**config.mk**
```make
export PLATFORM = asap7
export DESIGN_NAME = rx_ctrl
export DESIGN_NICKNAME = d
export VERILOG_FILES = /design/src/rtl/uart_pkg.sv /design/src/rtl/sync_fifo.sv /design/src/rtl/rx_ctrl.sv
export SDC_FILE = /design/constraint.sdc
export NUM_CORES = 1
export LEC_CHECK = 0
export ABC_AREA = 1
export BUFFER_PORTS_ARGS = -buffer_cell BUFx4_ASAP7_75t_R
export CAP_MARGIN = 20
export CORE_MARGIN = 0.75
export CORE_UTILIZATION = 44
export CORNER = BC
export CTS_CLUSTER_DIAMETER = 25
export DETAILED_ROUTE_END_ITERATION = 7
export PLACE_DENSITY = 0.74
export SLEW_MARGIN = 0
export SYNTH_ARGS = -nofsm -noshare
export SYNTH_HDL_FRONTEND = slang
export SYNTH_HIERARCHICAL = 1
export SYNTH_MINIMUM_KEEP_SIZE = 0
export SYNTH_SLANG_ARGS = --single-unit
```
**constraint.sdc**
```tcl
# times in ps, capacitances in fF
create_clock -name clk_i -period 335 [get_ports clk_i]
set_clock_uncertainty 5 [all_clocks]
set_input_delay 0 -clock clk_i [delete_from_list [all_inputs] [get_ports clk_i]]
set_output_delay 0 -clock clk_i [all_outputs]
set_load 2 [all_outputs]
```
**src/rtl/uart_pkg.sv**
```systemverilog
// Shared types and default sizing for the UART receive path.
package uart_pkg;

  typedef enum logic [2:0] {
    OFF      = 3'b001,
    ON       = 3'b010,
    STOPPING = 3'b100
  } rx_ctrl_state_t;

  localparam int unsigned RX_FIFO_DEPTH    = 16;
  localparam int unsigned RX_TIMEOUT_BAUDS = 40;

endpackage

```
**src/rtl/sync_fifo.sv**
```systemverilog
// Synchronous FIFO with a registered head word, flush, and occupancy level.
module sync_fifo #(
  parameter int unsigned WIDTH = 8,
  parameter int unsigned DEPTH = 16,
  localparam int unsigned AW   = $clog2(DEPTH)
) (
  input  logic             clk,
  input  logic             rst_n,
  input  logic             flush,
  input  logic             wr_en,
  input  logic [WIDTH-1:0] wr_data,
  input  logic             rd_en,
  output logic [WIDTH-1:0] rd_data,
  output logic             rd_valid,
  output logic [AW:0]      level,
  output logic             rd_fire,
  output logic             wr_drop
);

  logic [WIDTH-1:0] mem [DEPTH];
  logic [AW-1:0]    wr_ptr;
  logic [AW-1:0]    rd_ptr;
  logic [AW-1:0]    rd_ptr_n;
  logic             full;
  logic             do_write;

  assign full     = (level == (AW+1)'(DEPTH));
  assign rd_valid = (level != '0);
  assign rd_fire  = rd_en && rd_valid && !flush;
  assign do_write = wr_en && !flush && (!full || rd_fire);
  assign wr_drop  = wr_en && !flush && full && !rd_fire;
  assign rd_ptr_n = rd_fire ? rd_ptr + 1'b1 : rd_ptr;

  always_ff @(posedge clk) begin
    if (do_write) mem[wr_ptr] <= wr_data;
  end

  always_ff @(posedge clk or negedge rst_n) begin
    if (!rst_n) begin
      wr_ptr <= '0;
      rd_ptr <= '0;
      level  <= '0;
    end else if (flush) begin
      wr_ptr <= '0;
      rd_ptr <= '0;
      level  <= '0;
    end else begin
      if (do_write) wr_ptr <= wr_ptr + 1'b1;
      rd_ptr <= rd_ptr_n;
      case ({do_write, rd_fire})
        2'b10:   level <= level + 1'b1;
        2'b01:   level <= level - 1'b1;
        default: level <= level;
      endcase
    end
  end

  // The head register tracks whichever slot rd_ptr points at after this edge;
  // a write landing on that slot (empty buffer, or one entry being read) bypasses memory.
  always_ff @(posedge clk or negedge rst_n) begin
    if (!rst_n) begin
      rd_data <= '0;
    end else if (!flush) begin
      if (do_write && (wr_ptr == rd_ptr_n)) rd_data <= wr_data;
      else if (rd_fire)                     rd_data <= mem[rd_ptr_n];
    end
  end

endmodule

```
**src/rtl/rx_ctrl.sv**
```systemverilog
// Receive controller: enable FSM, receive buffer, overrun/idle-timeout flags and interrupt.
module rx_ctrl
  import uart_pkg::*;
#(
  parameter int unsigned DEPTH         = RX_FIFO_DEPTH,
  parameter int unsigned TIMEOUT_BAUDS = RX_TIMEOUT_BAUDS,
  localparam int unsigned AW           = $clog2(DEPTH)
) (
  input  logic          clk_i,
  input  logic          reset_n_i,
  input  logic          cfg_rx_en_i,
  input  logic [AW:0]   cfg_watermark_i,
  input  logic          flush_i,
  input  logic          baud_tick_i,
  output logic          eng_en_o,
  input  logic          eng_busy_i,
  input  logic [7:0]    eng_data_i,
  input  logic          eng_wen_i,
  output logic [7:0]    rd_data_o,
  output logic          rd_valid_o,
  input  logic          rd_ready_i,
  output logic [AW:0]   level_o,
  output logic          rx_active_o,
  output logic          overrun_o,
  input  logic          overrun_clr_i,
  output logic          timeout_o,
  output logic          irq_o
);

  localparam int unsigned TW = $clog2(TIMEOUT_BAUDS + 1);

  rx_ctrl_state_t state;
  logic           rd_fire;
  logic           wr_drop;
  logic [TW-1:0]  to_cnt;
  logic [TW-1:0]  to_cnt_n;

  sync_fifo #(
    .WIDTH (8),
    .DEPTH (DEPTH)
  ) u_fifo (
    .clk      (clk_i),
    .rst_n    (reset_n_i),
    .flush    (flush_i),
    .wr_en    (eng_wen_i),
    .wr_data  (eng_data_i),
    .rd_en    (rd_ready_i),
    .rd_data  (rd_data_o),
    .rd_valid (rd_valid_o),
    .level    (level_o),
    .rd_fire  (rd_fire),
    .wr_drop  (wr_drop)
  );

  always_ff @(posedge clk_i or negedge reset_n_i) begin
    if (!reset_n_i) begin
      state       <= OFF;
      eng_en_o    <= 1'b0;
      rx_active_o <= 1'b0;
    end else begin
      case (state)
        OFF: begin
          if (cfg_rx_en_i) begin
            state       <= ON;
            eng_en_o    <= 1'b1;
            rx_active_o <= 1'b1;
          end
        end
        ON: begin
          if (!cfg_rx_en_i) begin
            eng_en_o <= 1'b0;
            if (eng_busy_i) begin
              state       <= STOPPING;
              rx_active_o <= 1'b1;
            end else begin
              state       <= OFF;
              rx_active_o <= 1'b0;
            end
          end
        end
        STOPPING: begin
          if (cfg_rx_en_i) begin
            state       <= ON;
            eng_en_o    <= 1'b1;
            rx_active_o <= 1'b1;
          end else if (!eng_busy_i) begin
            state       <= OFF;
            eng_en_o    <= 1'b0;
            rx_active_o <= 1'b0;
          end
        end
        default: begin
          state       <= OFF;
          eng_en_o    <= 1'b0;
          rx_active_o <= 1'b0;
        end
      endcase
    end
  end

  always_comb begin
    to_cnt_n = to_cnt;
    if (flush_i || rd_fire || eng_wen_i || level_o == '0)
      to_cnt_n = '0;
    else if (baud_tick_i && to_cnt != TW'(TIMEOUT_BAUDS))
      to_cnt_n = to_cnt + 1'b1;
  end

  always_ff @(posedge clk_i or negedge reset_n_i) begin
    if (!reset_n_i) begin
      to_cnt    <= '0;
      timeout_o <= 1'b0;
      overrun_o <= 1'b0;
    end else begin
      to_cnt <= to_cnt_n;
      if (flush_i || rd_fire || level_o == '0) timeout_o <= 1'b0;
      else if (to_cnt_n == TW'(TIMEOUT_BAUDS)) timeout_o <= 1'b1;
      // A new drop outranks a clear arriving on the same edge.
      if (wr_drop)            overrun_o <= 1'b1;
      else if (overrun_clr_i) overrun_o <= 1'b0;
    end
  end

  assign irq_o = ((cfg_watermark_i != '0) && (level_o >= cfg_watermark_i))
               || timeout_o || overrun_o;

endmodule

```
==> results by group, run 1 <==
Worst setup path
  • Crit path kind: reg -> reg
  • Crit-path max FO: 75
  • FF-to-FF path depth: 11
  • Reg2reg start: u_fifo/level[3]
  • Worst R2R End: u_fifo/rd_data[5]
  • Flop2flop setup slack: -23 ps
  • Worst Setup Start Kind: flip-flop
  • WP data required: 378 ps
  • Worst EP arrival: 401 ps
  • Crit path capture type: flip-flop

Min path
  • Hold WC Path Type: in -> async

Pwr
  • Leakage: 85.6 nW
  • Worst IR drop on VDD: 5.67 mV
  • Pwr dens: 20100 nW/um^2
  • Clock power share: 0.255
  • NetSw: 1.12 mW
  • Sequential share of power: 0.329
  • Switching part of the total: 0.374
  • Internal power: 1.87 mW
  • Power share of the combinational group: 0.415

Yosys
  • Syn avg cell area: 0.128 sq um
  • Syn Inst Count: 1010
  • Synth cell types: 36
  • Most common cell in the synthesized netlist: NOR2x1
  • Register area share after synthesis: 0.385
  • Cell area after synthesis: 129 sq um
  • Area share of the largest cell type after synthesis: 0.288
  • Largest cells by area after synthesis: DFFHQNx1, NOR2x1, DFFASRHQNx1, NAND2x1, AOI211x1
  • Async set or reset register ratio after synthesis: 0.205
  • Yosys warns: 33
  • Synth area leader: DFFHQNx1
  • Yosys reg bits: 161
  • Top cells by count, synth: NOR2x1, INVx1, DFFHQNx1
  • Main synth FF type: DFFHQNx1

Timing
  • Post-route minimum period: 358 ps
  • Final worst-path cycle share: 1.07
  • Setup-failing EPs final: 8
  • Setup WS post-layout: -23.2 ps
  • Normalized max-slew margin: 0.392
  • Achievable frequency: 2790 MHz
  • Hold Vio Cnt, Final: 0
  • Worst Tran Pin Value: 195 ps
  • Slew Limit Fails: 0
  • RSZ-0062 raised after global routing: no

Place
  • Detailed Place HPWL: 1700 microns
  • Final Wtd Congestion: 0.549
  • Post-DP Area: 136 sq um
  • Inst Count DP: 1170
  • PortBufs: 40

Die
  • Core Area: 291 sq um
  • Row Count: 63
  • Die Area: 348 sq um
  • Die width: 18.7 microns
  • IO Pins: 41
  • Initial Util: 0.445
  • Die Height: 18.7 microns

Global route
  • Overall Global Routing Usage: 0.0932
  • Vias in the first global route: 8040
  • Top Usage Layer GRT: M2
  • M3 Usage GRT: 0.191
  • Global Route M2 Usage: 0.227
  • Global-route wire length before repair: 4090 microns
  • Largest net degree at the start of global routing: 76
  • Routing usage on M4: 0.0210
  • Overflow after GRT: 0

Drt
  • Via Count: 8826
  • Vias per cell: 6.90
  • # DRC: 0
  • Final wirelength: 2580 microns
  • Number of routed nets with antenna violations: 0
  • WL/cell: 2.01 microns
  • First-pass iteration count of the detailed router: 4
  • 1st-iter DRT viols: 172

Layout
  • Final core utilization: 0.510
  • Synth-to-Final Area Change: 14.6%
  • Share of cells above drive strength 1: 0.227
  • N_diodes: 0
  • Non-Filler Instances: 1279
  • Nets: 1164
  • Post-route cell area: 148 sq um

Status
  • Run status: complete, but fails checks
  • Failing checks: negative setup slack

Flow run
  • MaxCap Viol Count: 0

CTS
  • Clk slew on worst S/H paths: 13 ps
  • CTS Buffer Depth: 2
  • CTS Sinks: 161
  • CTS tree: done
  • Htree depth: 4
  • Inserted Clock Buffers: 17
  • Clock Latency Late Sink: 65 ps
  • Clock Tree Root: BUFx4
-- worst max-delay path: stages, from the launching register on --
cell and delay (ps):
DFFASRHQNx1 55, NAND2x2 18, NOR2x2 15, AOI21x1 33, XOR2x2 42, BUFx24 23
NOR2x1 26, AOI211x1 17, OAI21x1 12, AOI21x1 13, OAI21x1 10, NAND2x1 11
-- logic make-up (layout without fill, tap and decap cells) --
family / count (synthesis) / in the layout / share of synthesized area
AND/OR/NAND/NOR: 336 / 336 / 0.243
AO/OA/AOI/OAI: 309 / 309 / 0.280
buffers and inverters: 193 / 305 / 0.0794
flip-flops: 161 / 161 / 0.385
XOR/XNOR: 7 / 7 / 0.00867
adder cells (fa/ha/maj): 2 / 2 / 0.00315
other: 2 / 33 / 0.000676
-- metal layers --
metal / routed length [microns] / vias to the layer above
M3: 1270 / 419
M4: 214 / 29
M2: 1070 / 4887
M1: - / 3491
M7: 0 / -
M6: 0 / 0
M5: 21 / 0
-- power groups by stage --
stage	clock, mW	combinational, mW	sequential [mW]
3_3_place_gp	0	1.17	1.01
5_1_grt	0.789	1.27	0.990
6_report	0.763	1.24	0.984
4_1_cts	0.765	1.21	0.985
3_5_place_dp	0	1.17	1.01
2_1_floorplan	0	0.981	1.00
-- final cells by class --
type / instances / area (sq um)
flip-flops and latches: 161 / 49.8
inverters: 143 / 6.42
repair buffers: 130 / 11.4
tie cells: 33 / 1.44
fillers: 1463 / 143
well taps: 126 / 3.67
clock inverters: 10 / 1.43
clock buffers: 22 / 4.99
multi-input cells: 654 / 69.3
-- flip-flops by register name (all words and copies together) (netlist names), 2 cells and up --
name / cells
state: 2
u_fifo/mem: 128
u_fifo/rd_ptr: 4
u_fifo/wr_ptr: 4
to_cnt: 6
u_fifo/level: 5
u_fifo/rd_data: 8
-- what timing repair did --
action,CTS,global route
endpoints found under the hold margin,116,0
setup buffers,0,0
endpoints found under the setup margin,0,7
gates resized for setup,0,1
hold buffers,77,0
-- how the worst max path moves through the flow --
stage                          from                 to  slack, ps  cells past startpoint
floorplan           u_fifo/level[0]  u_fifo/rd_data[0]         29                     14
global route        u_fifo/level[3]  u_fifo/rd_data[2]          2                     12
finish              u_fifo/level[3]  u_fifo/rd_data[5]        -23                     11
global placement    u_fifo/level[1]  u_fifo/rd_data[1]         22                     12
CTS                 u_fifo/level[3]  u_fifo/rd_data[5]         10                     12
detailed placement  u_fifo/level[3]  u_fifo/rd_data[5]         15                     12
-- stage by stage --
stage                     hold slack [ps]  setup TNS (ps)  setup WS [ps]  total power [mW]
final                              0.0592            -138          -23.2              2.99
after global routing                0.475               0           2.11              3.05
after CTS                           0.698               0           10.5              2.96
after detailed placement             8.13               0           14.7              2.18
after global placement               8.62               0           21.8              2.17
after floorplan                     -30.8               0           28.9              1.98
-- cell usage in the layout, fill, tap and decap left out, types with 4 or more instances in the layout --
| cell type | n |
|---|---|
| TIEHIx1 | 33 |
| NOR3x1 | 10 |
| INVx2 | 9 |
| INVx1 | 133 |
| BUFx2 | 78 |
| BUFx24 | 4 |
| AOI21x1 | 49 |
| OAI21x1 | 52 |
| XOR2x2 | 7 |
| OA21x2 | 59 |
| NAND2x2 | 6 |
| NAND3x1 | 8 |
| AND2x2 | 9 |
| DFFHQNx1 | 128 |
| BUFx10 | 16 |
| AND3x1 | 12 |
| BUFx3 | 9 |
| NAND2x1 | 123 |
| AO21x1 | 80 |
| BUFx4 | 41 |
| NOR2x1 | 155 |
| AOI211x1 | 56 |
| INVx3 | 4 |
| NOR2x2 | 5 |
| DFFASRHQNx1 | 33 |
| AO22x1 | 7 |
Power figures use the tool's default switching activity.
==> inputs of run 2 (changes only) <==
--- a/config.mk
+++ b/config.mk
@@ -13,7 +13,7 @@
 export CORNER = BC
 export CTS_CLUSTER_DIAMETER = 25
 export DETAILED_ROUTE_END_ITERATION = 7
-export PLACE_DENSITY = 0.74
+export PLACE_DENSITY_LB_ADDON = 0.25
 export SLEW_MARGIN = 0
 export SYNTH_ARGS = -nofsm -noshare
 export SYNTH_HDL_FRONTEND = slang
==> constraint.sdc (replaced) <==
# times in ps, capacitances in fF
create_clock -name clk_i -period 335 [get_ports clk_i]
set_clock_uncertainty 5 [all_clocks]
set_input_delay 33.5 -clock clk_i [delete_from_list [all_inputs] [get_ports clk_i]]
set_output_delay 33.5 -clock clk_i [all_outputs]
set_load 2 [all_outputs]
==> results by group, run 2 (synthesized netlist as in run 1, its figures left out) <==
CTS
  • CTS Sinks: 161 (unchanged)
  • Clock Tree Root: BUFx4
  • CTS tree: done
  • Clk slew on worst S/H paths: 14 ps (about the same)
  • Post-CTS sizing: 0 (unchanged)
  • Inserted Clock Buffers: 17 (unchanged)
  • Htree depth: 4 (unchanged)
  • CTS Buffer Depth: 2 (unchanged)
  • Clock Latency Late Sink: 64 ps (about the same)

Timing
  • Hold_ws: 2.37 ps (+2.31 ps)
  • Final worst-path cycle share: 0.957 (-0.112)
  • Normalized max-slew margin: 0.573 (+0.182)
  • Worst Tran Pin Value: 137 ps (-58.1 ps)
  • RSZ-0062 raised after global routing: no
  • Slew Limit Fails: 0 (unchanged)
  • Hold Vio Cnt, Final: 0 (unchanged)
  • Fin Setup TNS: 0 ps (+138 ps)
  • Post-route minimum period: 321 ps (-37.5 ps)
  • Achievable frequency: 3120 MHz (+12%)
  • Setup-failing EPs final: 0 (-8)

Layout
  • Synth-to-Final Area Change: 11.5%
  • Register Area: 49.8 sq um (unchanged)
  • N_diodes: 0 (unchanged)
  • Max reg flops: 128 (unchanged)
  • Share of cells above drive strength 1: 0.192 (-0.0352)
  • Most frequent cells in the layout: NOR2x1, INVx1, DFFHQNx1
  • Regs by FF count: u_fifo/mem x128, u_fifo/rd_data x8, to_cnt x6
  • Commonest non-fill, non-tap cell in the layout: NOR2x1
  • Nets: 1115 (-4.2%)
  • Multi-input combinational cell area: 69.3 sq um (unchanged)
  • Post-route cell area: 144 sq um (-2.7%)
  • Filler cells: 1516 (+3.6%)
  • Largest Register: u_fifo/mem
  • Final core utilization: 0.496 (-0.0140)

Drt
  • Final wirelength: 2570 microns (-0.43%)
  • 1st-iter DRT viols: 97 (-44%)
  • # DRC: 0 (unchanged)
  • Vias per cell: 6.88 (-0.30%)
  • Number of routed nets with antenna violations: 0 (unchanged)
  • WL/cell: 2.09 microns (+3.5%)
  • First-pass iteration count of the detailed router: 4 (unchanged)
  • Via Count: 8462 (-4.1%)

Global route
  • M3 Usage GRT: 0.186 (-0.00474)
  • Global-route wire length before repair: 3990 microns (-2.6%)
  • Largest net degree at the start of global routing: 43 (-43%)
  • Routing usage on M4: 0.0209 (-0.000114)
  • Global Route M2 Usage: 0.228 (+0.000533)
  • Vias in the first global route: 7536 (-6.3%)
  • Overall Global Routing Usage: 0.0924 (-0.000830)
  • Top Usage Layer GRT: M2
  • Overflow after GRT: 0 (unchanged)

Worst setup path
  • Crit path capture type: flip-flop
  • WP data required: 377 ps (about the same)
  • Worst stage delay on the critical path: 56 ps (about the same)
  • Worst path cell trace: NAND2x2 > NOR2x2 > AOI21x1 > XOR2x2 > BUFx6f > NOR2x1 > AOI211x1 > OAI21x1 > AOI21x1 > OAI21x1 > NAND2x1
  • Crit path kind: reg -> reg
  • Crit-path max FO: 42 (-44%)
  • Worst Setup Start Kind: flip-flop
  • Worst EP arrival: 363 ps (-38 ps)
  • Worst path slowest cell: DFFASRHQNx1

Place
  • Final Wtd Congestion: 0.569 (+3.7%)
  • PortBufs: 40 (unchanged)
  • Post-DP Area: 137 sq um (+0.34%)
  • Detailed Place HPWL: 1730 microns (+2.3%)

Die
  • Die Height: 18.7 microns (unchanged)
  • Core Area: 291 sq um (unchanged)
  • IO Pins: 41 (unchanged)
  • Initial Util: 0.445 (unchanged)
  • Row Count: 63 (unchanged)
  • Die width: 18.7 microns (unchanged)
  • Die Area: 348 sq um (unchanged)

Min path
  • Hold WC Path Type: in -> reg

Pwr
  • Pwr dens: 20100 nW/um^2 (-0.12%)
  • Overall power consumption: 2.90 mW (-2.9%)
  • Worst IR drop on VDD: 9.22 mV (+63%)
  • Leakage: 83.1 nW (-2.9%)

Status
  • Run status: complete, no violations

Flow run
  • MaxCap Viol Count: 0 (unchanged)
## run 2: worst paths after layout
kind	start	to	slack, ps	depth (start not counted)
worst max-delay path	u_fifo/level[3]	u_fifo/rd_data[4]	14	11
worst min-delay path	eng_data_i[5]	u_fifo/mem[8][5]	2	3
worst max register to register	u_fifo/level[3]	u_fifo/rd_data[4]	14	11
worst min register to register	rx_active_o	rx_active_o	34	1
max in group asynchronous	reset_n_i	state[0]	259	3
min in group asynchronous	reset_n_i	u_fifo/level[2]	13	3
## run 2: timing repair
item,CTS,global route
hold endpoints to repair,103,2
hold buffers,19,1
setup buffers,0,0
## run 2: cell type report
class,instances,share of cell area
inverters,143,0.0443
clock inverters,9,0.00657
tie cells,33,0.0100
well taps,126,0.0255
clock buffers,23,0.0354
multi-input cells,654,0.480
repair buffers,81,0.0531
flip-flops and latches,161,0.345
## run 2: per-layer routing
layer  up-vias  wire [microns]
M7           -               0
M6           0               0
M5           0              24
M4          27             179
M3         330            1250
M2        4712            1110
M1        3393               -
## run 2: where the power goes
group / total (mW) / leakage [nW] / switching, mW / internal (mW)
Clock: 0.746 / 5.47 / 0.299 / 0.447
Combinational: 1.17 / 55.2 / 0.706 / 0.467
Sequential: 0.983 / 22.5 / 0.0810 / 0.902
Total: 2.90 / 83.1 / 1.09 / 1.82
## run 2: worst max-delay path: cells and delay by family (launching register included)
| family | cells | cell delay [ps] |
|---|---|---|
| XOR/XNOR | 1 | 46 |
| flip-flops | 1 | 56 |
| AO/OA/AOI/OAI | 5 | 79 |
| AND/OR/NAND/NOR | 4 | 62 |
| buffers and inverters | 1 | 28 |
## run 2: per-stage QoR
| step | cells | setup slack [ps] |
|---|---|---|
| floorplan | 1041 | 28.9 |
| global placement | 1178 | 32.6 |
| detailed placement | 1178 | 28.9 |
| CTS | 1229 | 23.4 |
| global route | 1230 | 6.16 |
| finish | 1230 | 14.3 |
==> inputs of run 3 (changes only) <==
--- a/config.mk
+++ b/config.mk
@@ -5,7 +5,6 @@
 export SDC_FILE = /design/constraint.sdc
 export NUM_CORES = 1
 export LEC_CHECK = 0
-export ABC_AREA = 1
 export BUFFER_PORTS_ARGS = -buffer_cell BUFx4_ASAP7_75t_R
 export CAP_MARGIN = 20
 export CORE_MARGIN = 0.75
==> results by group, run 3 <==
Status
  • Run status: complete, no violations

CTS
  • Clock Latency Late Sink: 64 ps (about the same)
  • Post-CTS sizing: 0 (unchanged)
  • CTS Sinks: 161 (unchanged)
  • Post-CTS setup buffers: 0 (unchanged)
  • CTS tree: done
  • Inserted Clock Buffers: 17 (unchanged)
  • Clock Tree Root: BUFx4
  • Clk slew on worst S/H paths: 13 ps (about the same)
  • CTS Buffer Depth: 2 (unchanged)
  • Htree depth: 4 (unchanged)

Pwr
  • Sequential share of power: 0.336 (-0.003)
  • Clock power share: 0.265 (+0.008)
  • Leakage: 96.3 nW (+16%)
  • NetSw: 1.02 mW (-5.8%)
  • Power share of the combinational group: 0.400 (-0.004)
  • Internal power: 2.05 mW (+13%)
  • Worst IR drop on VDD: 4.96 mV (-46%)
  • Switching part of the total: 0.333 (-0.0411)
  • Pwr dens: 20200 nW/um^2 (+0.60%)

Die
  • Core Area: 311 sq um (+6.8%)
  • Die width: 19.3 microns (+3.3%)
  • IO Pins: 41 (unchanged)
  • Initial Util: 0.447 (+0.00226)
  • Row Count: 65 (+3.2%)
  • Die Height: 19.3 microns (+3.3%)
  • Die Area: 371 sq um (+6.7%)

Yosys
  • Area share of the largest cell type after synthesis: 0.269 (-0.0196)
  • Synth area leader: DFFHQNx1
  • Largest cells by area after synthesis: DFFHQNx1, OA21x2, NAND2x1, DFFASRHQNx1, AO21x1
  • Syn Inst Count: 1085 (+7.4%)
  • Register area share after synthesis: 0.359 (-0.0262)
  • Synth cell types: 48 (+33%)
  • Main synth FF type: DFFHQNx1
  • Yosys warns: 33 (unchanged)
  • Syn avg cell area: 0.128 sq um (-0.12%)
  • Yosys reg bits: 161 (unchanged)
  • Cell area after synthesis: 139 sq um (+7.3%)
  • Top cells by count, synth: NAND2x1, OA21x2, DFFHQNx1
  • Most common cell in the synthesized netlist: NAND2x1
  • Async set or reset register ratio after synthesis: 0.205 (unchanged)

Place
  • PortBufs: 40 (unchanged)
  • Pre-CTS setup slack: 25.9 ps (-3.01 ps)
  • Detailed Place HPWL: 2130 microns (+23%)
  • Final Wtd Congestion: 0.578 (+1.5%)

Global route
  • Largest net degree at the start of global routing: 57 (+33%)
  • Overflow after GRT: 0 (unchanged)
  • Overall Global Routing Usage: 0.104 (+0.0114)
  • Vias in the first global route: 8834 (+17%)
  • Global-route wire length before repair: 4790 microns (+20%)

Worst setup path
  • Crit-path max FO: 24 (-43%)
  • Flop2flop setup slack: 18 ps (+3 ps)
  • Worst EP arrival: 371 ps (+7 ps)
  • Worst path slowest cell: DFFASRHQNx1
  • Worst stage delay on the critical path: 60 ps (+5 ps)
  • Buf/Inv on CP: 2 (+1)
  • WP data required: 388 ps (+11 ps)
  • Worst Setup Start Kind: flip-flop
  • Top delay family on crit path: simple AND/OR/NAND/NOR gates
  • Crit path capture type: flip-flop
  • Crit path kind: reg -> reg
  • Worst path cell trace: AND5x2 > OR3x1 > INVx1 > BUFx3 > NOR2x1 > AO32x1 > OA33x2 > AO31x2 > AO22x2

Drt
  • Number of routed nets with antenna violations: 0 (unchanged)
  • M4 routed WL: 278 microns (+55%)
  • WL/cell: 2.46 microns (+18%)
  • # DRC: 0 (unchanged)
  • 1st-iter DRT viols: 255 (+160%)
  • Via Count: 9927 (+17%)
  • M3 Routed Length: 1550 microns (+24%)
  • First-pass iteration count of the detailed router: 4 (unchanged)
  • Final wirelength: 3140 microns (+23%)
  • Wl on M2: 1270 microns (+15%)
  • Vias per cell: 7.78 (+13%)

Layout
  • Largest Register: u_fifo/mem
  • Multi-input combinational cell area: 77.8 sq um (+12%)
  • N_diodes: 0 (unchanged)
  • Share of cells above drive strength 1: 0.381 (+0.189)
  • Filler cells: 1591 (+4.9%)
  • Register Area: 49.8 sq um (unchanged)
  • Most frequent cells in the layout: NAND2x1, OA21x2, DFFHQNx1
  • Nets: 1158 (+3.9%)
  • Max reg flops: 128 (unchanged)
  • Synth-to-Final Area Change: 9.29%
  • Commonest non-fill, non-tap cell in the layout: NAND2x1
  • Regs by FF count: u_fifo/mem x128, u_fifo/rd_data x8, to_cnt x6
  • Final core utilization: 0.488 (-0.00730)

Timing
  • Post-route minimum period: 317 ps (-3.26 ps)
  • Hold Vio Cnt, Final: 0 (unchanged)
  • Hold_ws: 5.04 ps (+2.67 ps)
  • Setup WS post-layout: 17.6 ps (+3.26 ps)
  • RSZ-0062 raised after global routing: no
  • Fin Setup TNS: 0 ps (unchanged)
  • Final worst-path cycle share: 0.947 (-0.00974)
  • Setup-failing EPs final: 0 (unchanged)
  • Worst Tran Pin Value: 125 ps (-11.9 ps)
  • Achievable frequency: 3150 MHz (+1.0%)
  • Slew Limit Fails: 0 (unchanged)
  • Normalized max-slew margin: 0.611 (+0.0373)

Min path
  • Hold WC Path Type: in -> reg

Flow run
  • MaxCap Viol Count: 0 (unchanged)
-- run 3: cell types whose count changed in the layout (fill, tap and decap cells not counted), sizes merged, moves of 21 or more --
cell,before,now
NOR2,160,42
OA21,59,140
INV,151,96
AOI211,56,4
AND2,9,56
AOI21,49,2
OA211,1,38
OR3,2,36
OAI21,52,24
NAND2,129,153
OA22,1,22
-- run 3: logic make-up (layout without fill, tap and decap cells) --
kind of cell | Yosys count | after routing | share of synthesized area
AOI/OAI and AO/OA | 356 | 356 | 0.297
xor gates and xnor gates | 18 | 18 | 0.0213
adders and majority gates | 3 | 3 | 0.00388
buffers and inverters | 181 | 211 | 0.0806
DFF | 161 | 161 | 0.359
other | 2 | 33 | 0.000630
and+or+nand+nor | 364 | 364 | 0.238
-- run 3: power by group through the flow --
stage / logic (mW) / clock network (mW) / registers (mW)
detailed placement: 1.21 / 0 / 1.05
global placement: 1.21 / 0 / 1.05
floorplan: 1.06 / 0 / 1.03
finish: 1.23 / 0.813 / 1.03
CTS: 1.22 / 0.816 / 1.03
global route: 1.27 / 0.838 / 1.04
-- run 3: worst paths after layout --
kind,start,to,depth (start not counted)
setup / recovery,u_fifo/level[1],u_fifo/rd_data[5],9
hold / removal,cfg_rx_en_i,state[0],4
setup reg to reg,u_fifo/level[1],u_fifo/rd_data[5],9
hold reg to reg,u_fifo/mem[15][2],u_fifo/mem[15][2],2
max in group asynchronous,reset_n_i,state[0],3
min in group asynchronous,reset_n_i,eng_en_o,3
-- run 3: worst register-to-register path, stage delays in order (launching register included) --
cell and delay [ps]:
DFFASRHQNx1 60, AND5x2 41, OR3x1 29, INVx1 9, BUFx3 29, NOR2x1 44
AO32x1 35, OA33x2 27, AO31x2 16, AO22x2 18
-- run 3: cell type report --
type                            instances  area share
Tap cell                              130      0.0250
Timing Repair Buffer                   91      0.0556
Tie cell                               33     0.00951
Inverter                               89      0.0259
Clock inverter                          8     0.00730
Multi-Input combinational cell        741       0.512
Clock buffer                           23      0.0360
Sequential cell                       161       0.328
-- run 3: per-stage QoR --
stage / std cells / power (mW) / area [sq um]
5_1_grt: 1276 / 3.15 / 152
6_report: 1276 / 3.07 / 152
3_5_place_dp: 1226 / 2.26 / 144
4_1_cts: 1276 / 3.07 / 152
3_3_place_gp: 1226 / 2.26 / 144
2_1_floorplan: 1116 / 2.09 / 140
-- run 3: repair_timing --
action,CTS,global route
hold buffers,19,0
endpoints found under the setup margin,0,0
hold endpoints to repair,151,0
-- run 3: per-layer routing --
layer	share of wire	global-route usage
M7	0	0
M6	0	0
M5	0.014	0.0192
M4	0.088	0.0222
M3	0.49	0.211
M2	0.40	0.251
